This run uses the ASAP7 PDK with modified .lib files. The gates' delay, capacitance and power values were changed, so the results differ from those of the original ASAP7. The other PDK files (.lef, .gds, wire RC) are unchanged.

`config.mk`:
```
export PLATFORM = asap7
export DESIGN_NAME = maq_h
export DESIGN_NICKNAME = d
export VERILOG_FILES = /design/src/rtl/maq_h.sv
export SDC_FILE = /design/constraint.sdc
export NUM_CORES = 1
export LEC_CHECK = 0
export ABC_AREA = 0
export BUFFER_PORTS_ARGS = -buffer_cell BUFx4_ASAP7_75t_R
export CAP_MARGIN = 20
export CORE_UTILIZATION = 52
export CORNER = WC
export CTS_CLUSTER_SIZE = 14
export DETAILED_ROUTE_END_ITERATION = 16
export PLACE_DENSITY_LB_ADDON = 0.15
export SYNTH_ARGS = -nofsm -noshare
export SYNTH_HDL_FRONTEND = slang
export SYNTH_SLANG_ARGS = --single-unit
export TNS_END_PERCENT = 30
export WC_NLDM_LIB_FILES = /design/modified/asap7sc7p5t_AO_RVT_SS_nldm_211120.lib /design/modified/asap7sc7p5t_INVBUF_RVT_SS_nldm_220122.lib /design/modified/asap7sc7p5t_OA_RVT_SS_nldm_211120.lib /design/modified/asap7sc7p5t_SIMPLE_RVT_SS_nldm_211120.lib /design/modified/asap7sc7p5t_SEQ_RVT_SS_nldm_220123.lib
```
`constraint.sdc`:
```
# times in ps, capacitances in fF
create_clock -name maqh_clock -period 354 [get_ports maqh_clock]
set_clock_uncertainty 20 [all_clocks]
set_input_delay 70.8 -clock maqh_clock [delete_from_list [all_inputs] [get_ports maqh_clock]]
set_output_delay 70.8 -clock maqh_clock [all_outputs]
set_load 0.5 [all_outputs]
```
`src/rtl/maq_h.sv`:
```
// Hour stage of the clock chain: 0..23 counter, BCD digits, day carry, manual set.
// Define MAQH_12H_EN for a 12-hour display with PM flag.
module maq_h #(
  parameter int HOLD_CYCLES   = 500,
  parameter int REPEAT_CYCLES = 100
) (
  input  logic       maqh_clock,
  input  logic       maqh_reset,
  input  logic       inc_minuto,
  input  logic       inc_hora,
  input  logic       set_mode,
  input  logic       set_btn,
  output logic [3:0] maqh_lsd,
  output logic [1:0] maqh_msd,
  output logic       maqh_inc_dia,
  output logic       maqh_pm
);

  localparam int MAXC = (HOLD_CYCLES > REPEAT_CYCLES) ?
                        HOLD_CYCLES : REPEAT_CYCLES;
  localparam int CW = $clog2(MAXC + 1);
  localparam logic [CW-1:0] HOLD_LAST = CW'(HOLD_CYCLES - 1);
  localparam logic [CW-1:0] REP_LAST  = CW'(REPEAT_CYCLES - 1);

  typedef enum logic [1:0] {
    IDLE,
    HOLD,
    REPEAT
  } st_t;

  st_t           st_q, st_d;
  logic [4:0]    hour_q, hour_d;
  logic [CW-1:0] cnt_q, cnt_d;
  logic          btn_q, btn_d;
  logic          tick;
  logic          man_inc;
  logic          rise;
  logic [4:0]    disp;

  always_ff @(posedge maqh_clock or posedge maqh_reset) begin
    if (maqh_reset) begin
      st_q   <= IDLE;
      hour_q <= 5'd0;
      cnt_q  <= '0;
      btn_q  <= 1'b0;
    end else begin
      st_q   <= st_d;
      hour_q <= hour_d;
      cnt_q  <= cnt_d;
      btn_q  <= btn_d;
    end
  end

  assign rise = set_btn & ~btn_q;
  assign tick = ~set_mode & inc_minuto & inc_hora;

  // Leaving HOLD/REPEAT never increments on that edge.
  always_comb begin
    st_d    = st_q;
    cnt_d   = cnt_q;
    man_inc = 1'b0;
    btn_d   = set_btn;
    unique case (st_q)
      IDLE: begin
        if (rise && set_mode) begin
          man_inc = 1'b1;
          cnt_d   = '0;
          st_d    = HOLD;
        end
      end
      HOLD: begin
        if (!set_btn || !set_mode) begin
          cnt_d = '0;
          st_d  = IDLE;
        end else if (cnt_q == HOLD_LAST) begin
          man_inc = 1'b1;
          cnt_d   = '0;
          st_d    = REPEAT;
        end else begin
          cnt_d = cnt_q + 1'b1;
        end
      end
      REPEAT: begin
        if (!set_btn || !set_mode) begin
          cnt_d = '0;
          st_d  = IDLE;
        end else if (cnt_q == REP_LAST) begin
          man_inc = 1'b1;
          cnt_d   = '0;
        end else begin
          cnt_d = cnt_q + 1'b1;
        end
      end
      default: begin
        cnt_d = '0;
        st_d  = IDLE;
      end
    endcase
  end

  always_comb begin
    hour_d = hour_q;
    if (tick || man_inc) begin
      hour_d = (hour_q == 5'd23) ? 5'd0 : hour_q + 5'd1;
    end
  end

  assign maqh_inc_dia = (hour_q == 5'd23) & inc_hora & ~set_mode;

  always_comb begin
    disp    = hour_q;
    maqh_pm = 1'b0;
`ifdef MAQH_12H_EN
    if (hour_q >= 5'd12) begin
      disp    = hour_q - 5'd12;
      maqh_pm = 1'b1;
    end
    if (disp == 5'd0) begin
      disp = 5'd12;
    end
`endif
    if (disp >= 5'd20) begin
      maqh_msd = 2'd2;
      maqh_lsd = 4'(disp - 5'd20);
    end else if (disp >= 5'd10) begin
      maqh_msd = 2'd1;
      maqh_lsd = 4'(disp - 5'd10);
    end else begin
      maqh_msd = 2'd0;
      maqh_lsd = disp[3:0];
    end
  end

endmodule

```
`asap7_excerpts/config.mk`:
```
# From asap7/config.mk (excerpt)
# The design's config.mk overrides what is set with ?=.
export DONT_USE_CELLS          = *x1p*_ASAP7* *xp*_ASAP7*
export DONT_USE_CELLS          += SDF* ICG*
export IO_PLACER_H             ?= M4
export IO_PLACER_V             ?= M5
export MIN_ROUTING_LAYER       ?= M2
export MIN_CLK_ROUTING_LAYER   ?= M4
export MAX_ROUTING_LAYER       ?= M7
```
`asap7_excerpts/tech.lef`:
```
# From asap7/lef/asap7_tech_1x_201209.lef (excerpt)
LAYER M2
  TYPE ROUTING ;
  DIRECTION HORIZONTAL ;
  WIDTH 0.018 ;
  PITCH 0.045 0.036 ;
END M2
LAYER M3
  TYPE ROUTING ;
  DIRECTION VERTICAL ;
  PITCH 0.036 ;
  WIDTH 0.018 ;
END M3
LAYER M4
  TYPE ROUTING ;
  DIRECTION HORIZONTAL ;
  PITCH 0.048 ;
  WIDTH 0.024 ;
END M4
LAYER M5
  TYPE ROUTING ;
  DIRECTION VERTICAL ;
  PITCH 0.048 ;
  WIDTH 0.024 ;
END M5
LAYER M6
  TYPE ROUTING ;
  DIRECTION HORIZONTAL ;
  PITCH 0.064 ;
  WIDTH 0.032 ;
END M6
LAYER M7
  TYPE ROUTING ;
  DIRECTION VERTICAL ;
  PITCH 0.064 ;
  WIDTH 0.032 ;
  TYPE ROUTING ;
  DIRECTION VERTICAL ;
END M7
# From asap7/lef/asap7sc7p5t_28_R_1x_220121a.lef (excerpt)
SITE asap7sc7p5t
  CLASS CORE ;
  SIZE 0.054 BY 0.270 ;
END asap7sc7p5t
```
`asap7_excerpts/setRC.tcl`:
```
# From asap7/setRC.tcl (excerpt)
# Resistance in kohm and capacitance in fF, per um of wire. Final timing uses extracted values instead.
set_layer_rc -layer M2 -resistance 4.62311E-02 -capacitance 1.84542E-01
set_layer_rc -layer M3 -resistance 3.63251E-02 -capacitance 1.53955E-01
set_layer_rc -layer M4 -resistance 2.03083E-02 -capacitance 1.89434E-01
set_layer_rc -layer M5 -resistance 1.93005E-02 -capacitance 1.71593E-01
set_layer_rc -layer M6 -resistance 1.18619E-02 -capacitance 1.76146E-01
set_layer_rc -layer M7 -resistance 1.25311E-02 -capacitance 1.47030E-01
set_wire_rc -signal -resistance 3.23151E-02 -capacitance 1.73323E-01
set_wire_rc -clock -resistance 5.13971E-02 -capacitance 1.44549E-01
```
`asap7_excerpts/modified/cells.lib`:
```
/* Modified .lib (not the original ASAP7 values) */
/* Excerpt of the modified library that the flow read. Cells: for some kinds of gate, the type with
   the most total area after synthesis of the first run. It also covers part of the worst setup path
   after synthesis of the first run. Delay tables are given for some arcs of that path, cut to the
   rows and columns near its slews and loads. Where several tables fit an arc's edges, the slowest
   sets its delay; tables that set no delay on this path are left out. Further tables are examples,
   with their first few index points only. Units and nominal conditions, the same in each file, are
   given once. Everything else is left out. */
/* /design/modified/asap7sc7p5t_AO_RVT_SS_nldm_211120.lib (modified) */
library (asap7sc7p5t_AO_RVT_SS_nldm_211120) {
  delay_model : table_lookup;
  capacitive_load_unit (1,ff);
  leakage_power_unit : "1pW";
  time_unit : "1ps";
  voltage_unit : "1V";
  nom_voltage : 0.63;
  lu_table_template (delay_template_7x7_x1) {
    variable_1 : input_net_transition;
    variable_2 : total_output_net_capacitance;
  }
  cell (AO211x2_ASAP7_75t_R) {
    area : 0.23328;
    pin (Y) {
      direction : output;
      function : "(A1 * A2) + (B) + (C)";
      timing () {
        related_pin : "B";
        timing_sense : positive_unate;
        timing_type : combinational;
        when : "(A1 * !A2 * !C)";
        cell_fall (delay_template_7x7_x1) {
          index_1 ("5, 10, 20, 40");
          index_2 ("1.44, 2.88, 5.76");
          values ( \
            "35.1585, 40.3411, 48.8332", \
            "36.3593, 41.5448, 50.0395", \
            "38.5971, 43.7826, 52.28", \
            "42.9358, 48.1093, 56.5837" \
          );
        }
      }
    }
    pin (A1) {
      direction : input;
      capacitance : 0.936334;
      rise_capacitance : 0.926275;
      fall_capacitance : 0.936334;
    }
    pin (A2) {
      direction : input;
      capacitance : 0.881316;
      rise_capacitance : 0.876309;
      fall_capacitance : 0.881316;
    }
    pin (B) {
      direction : input;
      capacitance : 0.852482;
      rise_capacitance : 0.843059;
      fall_capacitance : 0.852482;
    }
    pin (C) {
      direction : input;
      capacitance : 0.896579;
      rise_capacitance : 0.896579;
      fall_capacitance : 0.894285;
    }
  }
  cell (AO21x1_ASAP7_75t_R) {
    area : 0.08748;
    leakage_power () {
      value : 1563.66;
    }
    pin (Y) {
      direction : output;
      function : "(A1 * A2) + (B)";
    }
    pin (A1) {
      direction : input;
      capacitance : 0.571102;
      rise_capacitance : 0.571102;
      fall_capacitance : 0.562837;
    }
    pin (A2) {
      direction : input;
      capacitance : 0.58636;
      rise_capacitance : 0.586096;
      fall_capacitance : 0.58636;
    }
    pin (B) {
      direction : input;
      capacitance : 0.587347;
      rise_capacitance : 0.583129;
      fall_capacitance : 0.587347;
    }
  }
}
/* /design/modified/asap7sc7p5t_INVBUF_RVT_SS_nldm_220122.lib (modified) */
library (asap7sc7p5t_INVBUF_RVT_SS_nldm_211120) {
  lu_table_template (delay_template_7x7_x1) {
    variable_1 : input_net_transition;
    variable_2 : total_output_net_capacitance;
  }
  cell (BUFx2_ASAP7_75t_R) {
    area : 0.0729;
    leakage_power () {
      value : 1584.16;
    }
    pin (Y) {
      direction : output;
      function : "A";
      timing () {
        related_pin : "A";
        timing_sense : positive_unate;
        timing_type : combinational;
        cell_rise (delay_template_7x7_x1) {
          index_1 ("5, 10");
          index_2 ("1.44, 2.88, 5.76");
          values ( \
            "15.6205, 19.0111, 25.1939", \
            "16.8347, 20.2404, 26.3596" \
          );
        }
      }
    }
    pin (A) {
      direction : input;
      capacitance : 0.51663;
      rise_capacitance : 0.51663;
      fall_capacitance : 0.516502;
    }
  }
  cell (INVx1_ASAP7_75t_R) {
    area : 0.04374;
    leakage_power () {
      value : 869.804;
    }
    pin (Y) {
      direction : output;
      function : "!A";
      timing () {
        related_pin : "A";
        timing_sense : negative_unate;
        timing_type : combinational;
        cell_rise (delay_template_7x7_x1) {
          index_1 ("5, 10, 20");
          index_2 ("0.72, 1.44");
          values ( \
            "6.7565, 9.94384", \
            "7.95974, 11.1691", \
            "10.3428, 13.6196" \
          );
        }
      }
    }
    pin (A) {
      direction : input;
      capacitance : 0.584554;
      rise_capacitance : 0.584554;
      fall_capacitance : 0.583893;
    }
  }
}
/* /design/modified/asap7sc7p5t_OA_RVT_SS_nldm_211120.lib (modified) */
library (asap7sc7p5t_OA_RVT_SS_nldm_211120) {
  lu_table_template (delay_template_7x7_x1) {
    variable_1 : input_net_transition;
    variable_2 : total_output_net_capacitance;
  }
  power_lut_template (power_template_7x7_x1) {
    variable_1 : input_transition_time;
    variable_2 : total_output_net_capacitance;
  }
  cell (OA211x2_ASAP7_75t_R) {
    area : 0.11664;
    pin (Y) {
      direction : output;
      function : "(A1 * B * C) + (A2 * B * C)";
      timing () {
        related_pin : "C";
        timing_sense : positive_unate;
        timing_type : combinational;
        when : "(A1 * A2 * B)";
        cell_fall (delay_template_7x7_x1) {
          index_1 ("20, 40");
          index_2 ("1.44, 2.88");
          values ( \
            "65.6788, 72.5372", \
            "73.7697, 80.5896" \
          );
        }
      }
    }
    pin (A1) {
      direction : input;
      capacitance : 0.642576;
      rise_capacitance : 0.639077;
      fall_capacitance : 0.642576;
    }
    pin (A2) {
      direction : input;
      capacitance : 0.683592;
      rise_capacitance : 0.683592;
      fall_capacitance : 0.682953;
    }
    pin (B) {
      direction : input;
      capacitance : 0.518218;
      rise_capacitance : 0.518218;
      fall_capacitance : 0.511108;
    }
    pin (C) {
      direction : input;
      capacitance : 0.532722;
      rise_capacitance : 0.532722;
      fall_capacitance : 0.522942;
    }
  }
  cell (OA21x2_ASAP7_75t_R) {
    area : 0.10206;
    pin (Y) {
      direction : output;
      function : "(A1 * B) + (A2 * B)";
      timing () {
        related_pin : "A2";
        timing_sense : positive_unate;
        timing_type : combinational;
        cell_fall (delay_template_7x7_x1) {
          index_1 ("10, 20, 40");
          index_2 ("1.44, 2.88");
          values ( \
            "40.8875, 46.6582", \
            "43.8694, 49.6456", \
            "50.6296, 56.3768" \
          );
        }
      }
    }
    pin (A1) {
      direction : input;
      capacitance : 0.728467;
      rise_capacitance : 0.72183;
      fall_capacitance : 0.728467;
    }
    pin (A2) {
      direction : input;
      capacitance : 0.770952;
      rise_capacitance : 0.770952;
      fall_capacitance : 0.769846;
    }
    pin (B) {
      direction : input;
      capacitance : 0.754883;
      rise_capacitance : 0.754883;
      fall_capacitance : 0.746277;
    }
  }
  cell (OAI21x1_ASAP7_75t_R) {
    area : 0.11664;
    leakage_power () {
      value : 1546.46;
    }
    pin (Y) {
      direction : output;
      function : "(!A1 * !A2) + (!B)";
      internal_power () {
        related_pin : "B";
        when : "(!A1 * A2)";
        rise_power (power_template_7x7_x1) {
          index_1 ("5, 10, 20");
          index_2 ("0.72, 1.44, 2.88");
          values ( \
            "0.294154, 0.297834, 0.301064", \
            "0.288925, 0.292598, 0.297805", \
            "0.281874, 0.286821, 0.290291" \
          );
        }
      }
    }
    pin (A1) {
      direction : input;
      capacitance : 1.4601;
      rise_capacitance : 1.4601;
      fall_capacitance : 1.44624;
    }
    pin (A2) {
      direction : input;
      capacitance : 1.2416;
      rise_capacitance : 1.2416;
      fall_capacitance : 1.23895;
    }
    pin (B) {
      direction : input;
      capacitance : 1.65794;
      rise_capacitance : 1.65663;
      fall_capacitance : 1.65794;
    }
  }
}
/* /design/modified/asap7sc7p5t_SIMPLE_RVT_SS_nldm_211120.lib (modified) */
library (asap7sc7p5t_SIMPLE_RVT_SS_nldm_211120) {
  lu_table_template (delay_template_7x7_x1) {
    variable_1 : input_net_transition;
    variable_2 : total_output_net_capacitance;
  }
  power_lut_template (power_template_7x7_x1) {
    variable_1 : input_transition_time;
    variable_2 : total_output_net_capacitance;
  }
  cell (AND2x2_ASAP7_75t_R) {
    area : 0.08748;
    leakage_power () {
      value : 2732.74;
    }
    pin (Y) {
      direction : output;
      function : "(A * B)";
      timing () {
        related_pin : "A";
        timing_sense : positive_unate;
        timing_type : combinational;
        cell_rise (delay_template_7x7_x1) {
          index_1 ("5, 10");
          index_2 ("1.44, 2.88");
          values ( \
            "17.8489, 21.4278", \
            "18.7484, 22.3255" \
          );
        }
      }
      internal_power () {
        related_pin : "B";
        rise_power (power_template_7x7_x1) {
          index_1 ("5, 10, 20");
          index_2 ("1.44, 2.88, 5.76");
          values ( \
            "0.119409, 0.124612, 0.129233", \
            "0.117949, 0.122807, 0.127554", \
            "0.114895, 0.119395, 0.123877" \
          );
        }
      }
    }
    pin (A) {
      direction : input;
      capacitance : 0.54147;
      rise_capacitance : 0.54147;
      fall_capacitance : 0.528956;
    }
    pin (B) {
      direction : input;
      capacitance : 0.593369;
      rise_capacitance : 0.592764;
      fall_capacitance : 0.593369;
    }
  }
  cell (NAND2x1_ASAP7_75t_R) {
    area : 0.08748;
    leakage_power () {
      value : 775.124;
    }
    pin (Y) {
      direction : output;
      function : "(!A) + (!B)";
      timing () {
        related_pin : "A";
        timing_sense : negative_unate;
        timing_type : combinational;
        cell_rise (delay_template_7x7_x1) {
          index_1 ("5, 10, 20");
          index_2 ("0.72, 1.44");
          values ( \
            "12.2279, 16.1052", \
            "13.5711, 17.4817", \
            "16.461, 20.3478" \
          );
        }
      }
    }
    pin (A) {
      direction : input;
      capacitance : 0.91565;
      rise_capacitance : 0.91565;
      fall_capacitance : 0.883496;
    }
    pin (B) {
      direction : input;
      capacitance : 0.9152;
      rise_capacitance : 0.915108;
      fall_capacitance : 0.9152;
    }
  }
  cell (NOR2x1_ASAP7_75t_R) {
    area : 0.08748;
    leakage_power () {
      value : 1541.88;
    }
    pin (Y) {
      direction : output;
      function : "(!A * !B)";
      timing () {
        related_pin : "A";
        timing_sense : negative_unate;
        timing_type : combinational;
        cell_rise (delay_template_7x7_x1) {
          index_1 ("5, 10, 20");
          index_2 ("0.72, 1.44, 2.88");
          values ( \
            "8.64571, 11.5288, 17.232", \
            "9.65762, 12.5621, 18.2887", \
            "11.4094, 14.3355, 20.097" \
          );
        }
      }
    }
    pin (A) {
      direction : input;
      capacitance : 1.33509;
      rise_capacitance : 1.29659;
      fall_capacitance : 1.33509;
    }
    pin (B) {
      direction : input;
      capacitance : 1.35703;
      rise_capacitance : 1.35703;
      fall_capacitance : 1.35458;
    }
  }
  cell (OR2x2_ASAP7_75t_R) {
    area : 0.08748;
    leakage_power () {
      value : 2456.07;
    }
    pin (Y) {
      direction : output;
      function : "(A) + (B)";
    }
    pin (A) {
      direction : input;
      capacitance : 0.56291;
      rise_capacitance : 0.552925;
      fall_capacitance : 0.56291;
    }
    pin (B) {
      direction : input;
      capacitance : 0.579317;
      rise_capacitance : 0.579317;
      fall_capacitance : 0.57812;
    }
  }
  cell (OR5x1_ASAP7_75t_R) {
    area : 0.11664;
    pin (Y) {
      direction : output;
      function : "(A) + (B) + (C) + (D) + (E)";
      timing () {
        related_pin : "C";
        timing_sense : positive_unate;
        timing_type : combinational;
        cell_fall (delay_template_7x7_x1) {
          index_1 ("40, 80, 160");
          index_2 ("0.72, 1.44");
          values ( \
            "56.6052, 62.0619", \
            "61.6103, 67.1044", \
            "68.6932, 74.4324" \
          );
        }
      }
    }
    pin (A) {
      direction : input;
      capacitance : 0.574839;
      rise_capacitance : 0.574839;
      fall_capacitance : 0.572361;
    }
    pin (B) {
      direction : input;
      capacitance : 0.517339;
      rise_capacitance : 0.509919;
      fall_capacitance : 0.517339;
    }
    pin (C) {
      direction : input;
      capacitance : 0.515501;
      rise_capacitance : 0.50584;
      fall_capacitance : 0.515501;
    }
    pin (D) {
      direction : input;
      capacitance : 0.517024;
      rise_capacitance : 0.505645;
      fall_capacitance : 0.517024;
    }
    pin (E) {
      direction : input;
      capacitance : 0.561287;
      rise_capacitance : 0.548732;
      fall_capacitance : 0.561287;
    }
  }
  cell (TIEHIx1_ASAP7_75t_R) {
    area : 0.04374;
    leakage_power () {
      value : 0.86896;
    }
    pin (H) {
      direction : output;
      function : "1";
    }
  }
  cell (XNOR2x2_ASAP7_75t_R) {
    area : 0.16038;
    leakage_power () {
      value : 4526.34;
    }
    pin (Y) {
      direction : output;
      function : "(A * B) + (!A * !B)";
      timing () {
        related_pin : "A";
        timing_sense : positive_unate;
        timing_type : combinational;
        when : "B";
        cell_rise (delay_template_7x7_x1) {
          index_1 ("5, 10, 20");
          index_2 ("1.44, 2.88");
          values ( \
            "19.6578, 23.2857", \
            "20.4736, 24.1027", \
            "22.0815, 25.704" \
          );
        }
      }
    }
    pin (A) {
      direction : input;
      capacitance : 1.08263;
      rise_capacitance : 1.08165;
      fall_capacitance : 1.08263;
    }
    pin (B) {
      direction : input;
      capacitance : 1.03055;
      rise_capacitance : 1.03055;
      fall_capacitance : 0.928378;
    }
  }
}
/* /design/modified/asap7sc7p5t_SEQ_RVT_SS_nldm_220123.lib (modified) */
library (asap7sc7p5t_SEQ_RVT_SS_nldm_220123) {
  lu_table_template (delay_template_7x7) {
    variable_1 : input_net_transition;
    variable_2 : total_output_net_capacitance;
  }
  power_lut_template (passive_power_template_7x1) {
    variable_1 : input_transition_time;
  }
  cell (DFFASRHQNx1_ASAP7_75t_R) {
    area : 0.37908;
    leakage_power () {
      value : 4404.83;
    }
    pin (QN) {
      direction : output;
      function : "IQN";
      timing () {
        related_pin : "CLK";
        timing_sense : non_unate;
        timing_type : rising_edge;
        cell_fall (delay_template_7x7) {
          index_1 ("5, 10");
          index_2 ("2.88, 5.76");
          values ( \
            "83.1152, 99.5552", \
            "84.6, 101.029" \
          );
        }
      }
    }
    pin (CLK) {
      direction : input;
      capacitance : 0.464361;
      rise_capacitance : 0.464361;
      fall_capacitance : 0.463734;
      internal_power () {
        when : "(!D * !RESETN * !SETN * !QN)";
        rise_power (passive_power_template_7x1) {
          index_1 ("5, 10");
          values ( \
            "0.163446, 0.162236" \
          );
        }
      }
    }
    pin (D) {
      direction : input;
      capacitance : 0.564758;
      rise_capacitance : 0.564758;
      fall_capacitance : 0.558212;
    }
    pin (RESETN) {
      direction : input;
      capacitance : 0.753307;
      rise_capacitance : 0.753307;
      fall_capacitance : 0.750141;
    }
    pin (SETN) {
      direction : input;
      capacitance : 1.09826;
      rise_capacitance : 1.09826;
      fall_capacitance : 1.09771;
    }
    ff (IQN,IQNN) {
      clear : "!SETN";
      clocked_on : "CLK";
      next_state : "!D";
      preset : "!RESETN";
    }
  }
}
```
The following results are with the modified .lib, not the original.
---- Cells and area after synthesis of the first run, for the excerpt's cell types ----
instances and area
  cell type         count  total area (um2)
  DFFASRHQNx1       17     6.444
  AND2x2            8      0.700
  OAI21x1           6      0.700
  XNOR2x2           4      0.642
  INVx1             13     0.569
  NOR2x1            6      0.525
  OA21x2            5      0.510
  AO21x1            5      0.437
  BUFx2             6      0.437
  NAND2x1           5      0.437
  OR2x2             4      0.350
  AO211x2           1      0.233
  OA211x2           2      0.233
  OR5x1             2      0.233
  TIEHIx1           1      0.044
  other types (14)  28     3.339
  total             113    15.834

---- Cell delays on the worst setup path before layout of the first run ----
OpenSTA, ideal clock, no wires.
start of the path
  path kind ............................... register -> register
  launch clock arrival .................... 0.0 ps
arc by arc
  cell type    timing arc  transitions  slew at the input (ps)  fanout  load capacitance (fF)  arc delay (ps)  arrival at the output (ps)
  DFFASRHQNx1  CLK->QN     rise->fall   0.0                     4       4.14                   88.8            88.8
  OR5x1        C->Y        fall->fall   57.5                    2       1.35                   63.6            152.4
  OA21x2       A2->Y       fall->fall   25.8                    2       1.44                   45.8            198.2
  AO211x2      B->Y        fall->fall   19.5                    9       5.16                   50.4            248.6
  OA211x2      C->Y        fall->fall   34.1                    1       0.56                   67.2            315.8
end of the path
  arrival time ............................ 315.8 ps
  required time ........................... 322.8 ps
  setup slack ............................. 6.9 ps

The following results are with the modified .lib, not the original.
==> results of run 1 <==
[area by class of cell]
type	count	area, sq um
fillers	156	8.85
multi-input cells	73	8.12
flip-flops and latches	17	6.44
repair buffers	35	3.03
well taps	40	1.17
tie cells	18	0.787
inverters	13	0.627
clock buffers	4	0.423
[sequential cells by signal, summed over array words and instances, names as in the netlist]
register  count
disp          5
st_q          2
cnt_q         9
btn_q         1
[Yosys cell counts (all sizes together), types with 2 or more instances]
cell,n
XNOR2,4
NOR2,6
AO21,5
DFFASRHQN,17
OR3,2
OAI22,3
XOR2,4
OAI21,6
AO32,2
OA211,2
OR2,4
INV,13
BUF,8
OR4,2
OR5,2
AND4,3
NAND2,5
OA21,5
AND2,8
AND3,6
[metrics by stage]
stage          area (sq um)  worst slack [ps]  cells  hold WS, ps
3_5_place_dp           19.3              12.5    187         61.9
3_3_place_gp           19.3              22.0    187         61.6
6_report               20.6             -4.56    200         12.1
4_1_cts                20.5             -7.35    199         11.5
5_1_grt                20.6             -12.4    200         9.02
2_1_floorplan          16.5              6.91    129         35.7
[report_power, final]
group,total (mW),switching [mW],leakage [nW],internal [mW]
Combinational,0.128,0.0585,181,0.0697
Sequential,0.0456,0.00902,39.0,0.0366
Clock,0.0279,0.0145,5.94,0.0134
[path summary, 6_finish.rpt]
| path | from | slack [ps] | to | depth (start not counted) |
|---|---|---|---|---|
| setup / recovery | disp[3] | -5 | maqh_lsd[1] | 6 |
| hold / removal | set_btn | 12 | btn_q | 1 |
| setup reg to reg | st_q[0] | 17 | disp[3] | 5 |
| hold reg to reg | cnt_q[3] | 75 | cnt_q[3] | 3 |
| max in group asynchronous | maqh_reset | 232 | disp[3] | 2 |
| min in group asynchronous | maqh_reset | 50 | cnt_q[5] | 2 |
[repair_timing]
action,in CTS,in global routing
setup buffers,8,2
resized for setup,4,5
pin swaps,4,1
endpoints found under the setup margin,5,4
[metal layers]
layer	vias up	wire length, um	global-route usage [%]	part of all wire (%)
M4	10	19	1.37	6.9
M6	0	0	0	0
M2	640	107	13.8	39
M3	63	141	13.2	51
M5	0	5	1.98	1.8
M7	-	0	0	0
M1	456	-	-	-
[placed cells by master, fill, tap and decap left out, types with 4 or more instances in the layout]
cell type | netlist | routed
BUFx4 | 0 | 10
AND2x2 | 8 | 8
INVx1 | 13 | 10
NOR2x1 | 6 | 6
NAND2x1 | 5 | 4
OR2x2 | 4 | 4
TIEHIx1 | 1 | 17
OA21x2 | 5 | 5
BUFx3 | 1 | 7
BUFx2 | 6 | 19
DFFASRHQNx1 | 17 | 17
OAI21x1 | 6 | 6
AO21x1 | 5 | 5
XNOR2x2 | 4 | 4
XOR2x2 | 4 | 4
[cell families after synthesis]
family / Yosys count / share of synthesized area (%)
flip-flops: 17 / 40.7
buffers and inverters: 21 / 7.83
AND/OR/NAND/NOR: 39 / 22.8
AO/OA/AOI/OAI: 26 / 20.0
other: 2 / 0.552
XOR/XNOR: 8 / 8.10
==> results.toml, run 1 <==
[status]
outcome = "finished, violations left"
violations = "negative setup slack"

[sta]
setup_ws_ps = -4.56
rsz0062_at_grt = "true"
finalHoldViolations = 0
min_period_over_period_pct = 101
finalSetupTns_ps = -9.64
slew_headroom_pct = 50.2
worstMarginPinSlew_ps = 159
slew_viol_final = 0
setup_violations = 3
fmax_mhz = 2790
fin_crit_ps = 359

[critical_path]
crit_type = "reg2out"
start_kind = "register"
crit_family = "flip-flops"
critPathBufInv = 3
crit_fanout = 4
cpMostUsedCell = "BUFx3"
arrival_ps = 268
crit_path_top_delay_cell = "DFFASRHQNx1"
required_ps = 263
path_cells = "BUFx3, NAND2x1, BUFx3, OAI22x1, OA22x2, BUFx4"
max_stage_delay_ps = 70
end_kind = "output port"

[clock_network]
hold_buffers = 0
clkLatencyLatePin_ps = 42
cts_tree = "done"
h-tree-depth = 1
cts_sinks = 17
clockBufferDepth = 2
cts_root_buffer = "BUFx2"
numCtsBuffers = 3
clk_pin_slew_ps = 32

[global_route]
grt_use_total_pct = 6.25
grt_max_degree = 18
grt_pass1_vias = 1106
grt_pass1_wl_um = 471
overflow = 0

[synthesis]
synthCells = 113
avgSynthCellArea_sq_um = 0.140
synth_area_leader_cell = "DFFASRHQNx1"
yosys_register_bits = 17
synth_top_area_share_pct = 40.7
yosysSeqAreaShare_pct = 40.7
synthTopCellsByArea = "DFFASRHQNx1 41%, AND2x2 4.4%, OAI21x1 4.4%, XNOR2x2 4.1%, XOR2x2 4.1%"
ys_types = 29
synth.cell_area_sq_um = 15.8
async_flop_share_pct = 100
synth_ff_type = "DFFASRHQNx1"
synth_warnings = 1

[placed_design]
hpwlAfterDp_um = 219
place.gp.congestion = 0.516
io_buffers = 12

[power]
peakVddDrop_mv = 6.04
p_leak_nw = 226
total_power_uw = 202
power_density_mw_per_mm2 = 9800

[route]
routedWlPerCell_um = 1.37
viasPerCell = 5.85
drt_iter0_markers = 20
drcViolationCount = 0
vias = 1169
wirelength_um = 274
drtPass1Iterations = 3
detail-route-antenna-nets = 0

[min_path]
hp-class = "in2reg"

[layout]
num-nets-final = 167
diodes = 0
areaGrowthSynthToFinish_pct = 30.1
drive_gt1_share_pct = 47.5
postLayoutCoreUtil_pct = 70.0

[die]
die_h_um = 7.52
core_area_sq_um = 29.5
fp.dieW_um = 7.52
rows = 20
initial_core_util_pct = 53.8
io_pins = 14
die_area_sq_um = 56.5

[job]
maxCapViolations = 0
Power figures use the tool's default switching activity.
==> inputs of run 2 (changes only) <==
--- a/config.mk
+++ b/config.mk
@@ -13,6 +13,7 @@
 export CTS_CLUSTER_SIZE = 14
 export DETAILED_ROUTE_END_ITERATION = 16
 export PLACE_DENSITY_LB_ADDON = 0.15
+export SKIP_CTS_REPAIR_TIMING = 1
 export SYNTH_ARGS = -nofsm -noshare
 export SYNTH_HDL_FRONTEND = slang
 export SYNTH_SLANG_ARGS = --single-unit
The following results are with the modified .lib, not the original.
==> run 2 against run 1 <==
The flow still finishes with violations (negative setup slack). Critical path depth fell by 1. Worst setup slack got worse by 9.7 ps. Utilization rose by 0.25 points. Via count rose by 0.17%. Fmax fell by 2.6%. Critical path type unchanged. Critical endpoint is now maqh_lsd[2]. Highest routed layer unchanged.
==> results.toml, run 2 (same netlist as run 1, synthesis figures left out) <==
[min_path]
hp-class = "in2reg"
whs_path_depth = 1

[layout]
final_cell_mix = "19 x BUFx2, 17 x DFFASRHQNx1, 17 x TIEHIx1"
finalNonFillerCells = 199
areaGrowthSynthToFinish_pct = 30.6
post-route-cell-area_sq_um = 20.7
top_register = "cnt_q"
diodes = 0
num-nets-final = 166
largest_reg_flops = 9
drive_gt1_share_pct = 47.8
layout_commonest_cell = "BUFx2"

[route]
drtPass1Iterations = 2
vias = 1171
detail-route-antenna-nets = 0
viasPerCell = 5.88
routedWlPerCell_um = 1.39
wirelength_um = 277
drt_iter0_markers = 5
drcViolationCount = 0

[placed_design]
hpwlAfterDp_um = 219
io_buffers = 12
place.gp.congestion = 0.516
dp_cells = 187
post_dp_cell_area_sq_um = 19.3

[die]
fp.dieW_um = 7.52
die_h_um = 7.52
io_pins = 14
rows = 20
core_area_sq_um = 29.5
initial_core_util_pct = 53.8
die_area_sq_um = 56.5

[sta]
rsz0062_at_grt = "true"
fmax_mhz = 2720
setup_ws_ps = -14.2
slew_viol_final = 0
worstMarginPinSlew_ps = 160
fin_crit_ps = 368
min_period_over_period_pct = 104
setup_violations = 4
finalHoldViolations = 0
slew_headroom_pct = 49.9

[critical_path]
arrival_ps = 277
max_stage_delay_ps = 89
critPathBufInv = 3
start_kind = "register"
reg2reg_depth = 5
required_ps = 263
crit_family = "compound AO/OA/AOI/OAI gates"
crit_type = "reg2out"
path_cells = "BUFx3, INVx2, OA211x2, AO21x1, BUFx4f"
crit_path_top_delay_cell = "DFFASRHQNx1"
cp_num_cells = 5
crit_fanout = 3
end_kind = "output port"

[global_route]
overflow = 0
grt_use_total_pct = 6.13
grt_max_degree = 18
grt_pass1_vias = 1070
grt_pass1_wl_um = 465

[status]
outcome = "finished, violations left"
violations = "negative setup slack"

[power]
peakVddDrop_mv = 6.66
power_density_mw_per_mm2 = 9890
p_leak_nw = 228

[clock_network]
numCtsBuffers = 3
clk_pin_slew_ps = 33
clkLatencyLatePin_ps = 42
cts_root_buffer = "BUFx2"
cts_tree = "done"
cts_sinks = 17
clockBufferDepth = 2
h-tree-depth = 1

[job]
maxCapViolations = 0
==> run 2: cell types whose count changed in the layout (fill, tap and decap cells not counted), sizes merged <==
| cell | before | now |
|---|---|---|
| BUF | 39 | 38 |
==> run 2: worst reg2reg max path, delay by kind of cell (launching register included) <==
| family | cells | stage delay, ps |
|---|---|---|
| and+or+nand+nor | 1 | 29 |
| AOI/OAI and AO/OA | 4 | 168 |
| DFF | 1 | 92 |
==> run 2: layout make-up <==
type,count,area [sq um]
repair buffers,34,3.00
inverters,13,0.612
fillers,157,8.78
flip-flops and latches,17,6.44
well taps,40,1.17
tie cells,18,0.787
multi-input cells,73,8.24
clock buffers,4,0.423
==> run 2: layer usage <==
metal / global-route usage [%] / part of all wire (%) / wire [um]
M6: 0 / 0 / 0
M4: 1.37 / 6.9 / 19
M3: 12.5 / 51 / 142
M7: 0 / 0 / 0
M2: 14.0 / 39 / 109
M5: 1.98 / 1.8 / 5
==> run 2: metrics by stage <==
step | util, % | total power [mW] | setup WS [ps] | hold WS, ps | setup TNS [ps]
2_1_floorplan | - | 0.129 | 6.91 | 35.7 | 0
6_report | 70.2 | 0.205 | -14.2 | 11.9 | -29.9
3_3_place_gp | 65.4 | 0.153 | 22.0 | 61.6 | 0
5_1_grt | 70.2 | 0.213 | -22.3 | 9.02 | -58.6
3_5_place_dp | 65.4 | 0.155 | 12.5 | 61.9 | 0
4_1_cts | 66.9 | 0.183 | -38.0 | 11.5 | -109
==> run 2: where the power goes <==
part	switching [mW]	internal, mW	total [mW]	leakage [nW]
registers	0.0100	0.0366	0.0466	39.0
clock network	0.0146	0.0134	0.0280	5.94
logic	0.0594	0.0704	0.130	183
total	0.0840	0.120	0.205	228
==> run 2: final timing paths <==
path	from	to	slack, ps
max	disp[2]	maqh_lsd[2]	-14
min reg2reg	cnt_q[3]	cnt_q[3]	75
min	set_btn	btn_q	12
max reg2reg	st_q[0]	disp[3]	18
min in group asynchronous	maqh_reset	disp[4]	51
max in group asynchronous	maqh_reset	disp[3]	231
==> inputs of run 3 (changes only) <==
--- a/config.mk
+++ b/config.mk
@@ -8,7 +8,9 @@
 export ABC_AREA = 0
 export BUFFER_PORTS_ARGS = -buffer_cell BUFx4_ASAP7_75t_R
 export CAP_MARGIN = 20
-export CORE_UTILIZATION = 52
+export CELL_PAD_IN_SITES_DETAIL_PLACEMENT = 1
+export CELL_PAD_IN_SITES_GLOBAL_PLACEMENT = 1
+export CORE_UTILIZATION = 42
 export CORNER = WC
 export CTS_CLUSTER_SIZE = 14
 export DETAILED_ROUTE_END_ITERATION = 16
The following results are with the modified .lib, not the original.
==> run 3 against run 2 <==
The flow still finishes with violations (negative setup slack). Largest power group unchanged. Critical endpoint unchanged. Cell area shrank 3.2%. Hold slack improved by 0.86 ps. Worst setup slack worse by 2.4 ps. Via count fell by 8.4%. Flip-flop and latch count unchanged. Fmax decreased by 0.66%. First-iteration DRC count rose by 140%. Critical path type unchanged. Clock power shrank 23%. Wire length rose by 5.4%.
==> results.toml, run 3 (same netlist as run 1, synthesis figures left out) <==
[layout]
multiInputGateArea_sq_um = 8.12
final_cell_mix = "19 x BUFx2, 17 x DFFASRHQNx1, 17 x TIEHIx1"
post-route-cell-area_sq_um = 20.0
n_fill_cell = 269
diodes = 0
drive_gt1_share_pct = 43.5
seq_area_sq_um = 6.44
layout_commonest_cell = "BUFx2"
top_register = "cnt_q"
areaGrowthSynthToFinish_pct = 26.3
num-nets-final = 161
largest_reg_flops = 9

[sta]
finalHoldViolations = 0
timing.hold.ws_ps = 12.8
worstMarginPinSlew_ps = 162
slew_viol_final = 0
slew_headroom_pct = 49.4
setup_violations = 5
setup_ws_ps = -16.7
fin_crit_ps = 371
min_period_over_period_pct = 105
fmax_mhz = 2700
rsz0062_at_grt = "true"

[status]
violations = "negative setup slack"
outcome = "finished, violations left"

[placed_design]
pre_cts_ws_ps = 17.9
io_buffers = 12
post_dp_cell_area_sq_um = 19.4
hpwlAfterDp_um = 238
place.gp.congestion = 0.481

[global_route]
grt_pass1_wl_um = 491
grt_use_total_pct = 5.92
overflow = 0
grt_max_degree = 18
grt_pass1_vias = 1131

[die]
fp.dieW_um = 8.14
core_area_sq_um = 36.2
rows = 22
die_h_um = 8.14
initial_core_util_pct = 43.7
io_pins = 14
die_area_sq_um = 66.3

[power]
internal_power_uw = 105
switching_power_uw = 77.3
seqPwrFrac_pct = 26.5
comb_power_share_pct = 61.7
p_leak_nw = 214
clkPwrFrac_pct = 11.8
power_density_mw_per_mm2 = 9150
peakVddDrop_mv = 2.14
p_sw_share_pct = 42.3

[critical_path]
arrival_ps = 280
required_ps = 263
start_kind = "register"
end_kind = "output port"
crit_type = "reg2out"
crit_fanout = 6

[route]
drcViolationCount = 0
vias = 1073
viasPerCell = 5.42
drt_iter0_markers = 12
routedWlPerCell_um = 1.47
detail-route-antenna-nets = 0
wirelength_um = 292
drtPass1Iterations = 3

[clock_network]
h-tree-depth = 1
clkLatencyLatePin_ps = 42
numCtsBuffers = 3
clk_pin_slew_ps = 30
cts_sinks = 17
cts_root_buffer = "BUFx2"
clockBufferDepth = 2
cts_tree = "done"

[job]
maxCapViolations = 0

[min_path]
hp-class = "in2reg"
[run 3: final cells by class]
class | count | share of cell area, %
Tap cell | 44 | 6.41
Inverter | 13 | 2.84
Multi-Input combinational cell | 73 | 40.6
Clock buffer | 4 | 1.46
Sequential cell | 17 | 32.2
Timing Repair Buffer | 29 | 12.5
Tie cell | 18 | 3.94
[run 3: final timing paths]
kind / from / endpoint / slack [ps] / depth (start not counted)
worst max-delay path: disp[1] / maqh_lsd[2] / -17 / 4
max in group asynchronous: maqh_reset / cnt_q[5] / 231 / 2
worst min register to register: disp[4] / disp[4] / 73 / 3
worst max register to register: st_q[0] / disp[3] / 24 / 5
worst min-delay path: set_btn / btn_q / 13 / 1
min in group asynchronous: maqh_reset / disp[4] / 52 / 2
[run 3: per-layer routing]
layer | GRT usage (%) | wire [um] | share of wire, %
M2 | 11.2 | 108 | 37
M3 | 12.9 | 154 | 53
M4 | 1.42 | 14 | 4.8
M5 | 3.31 | 14 | 4.8
M6 | 0 | 0 | 0
M7 | 0 | 0 | 0
[run 3: through the flow]
stage	cells	total power, mW	setup TNS (ps)	utilization [%]
final	198	0.183	-59.9	55.2
after global routing	198	0.191	-112	55.2
after CTS	195	0.178	-112	54.3
after detailed placement	191	0.156	0	53.5
after global placement	191	0.154	0	53.5
after floorplan	129	0.129	0	-
[run 3: power by group through the flow]
stage / Combinational (mW) / Sequential (mW) / Clock [mW]
3_3_place_gp: 0.102 / 0.0521 / 0
5_1_grt: 0.118 / 0.0492 / 0.0236
2_1_floorplan: 0.0848 / 0.0441 / 0
4_1_cts: 0.104 / 0.0518 / 0.0227
3_5_place_dp: 0.103 / 0.0525 / 0
6_report: 0.113 / 0.0485 / 0.0216
[run 3: worst max-delay path, stage by stage (launching register included)]
cell and delay [ps]:
DFFASRHQNx1 99, INVx1 24, OA211x2 55, AO21x1 35
BUFx4 25
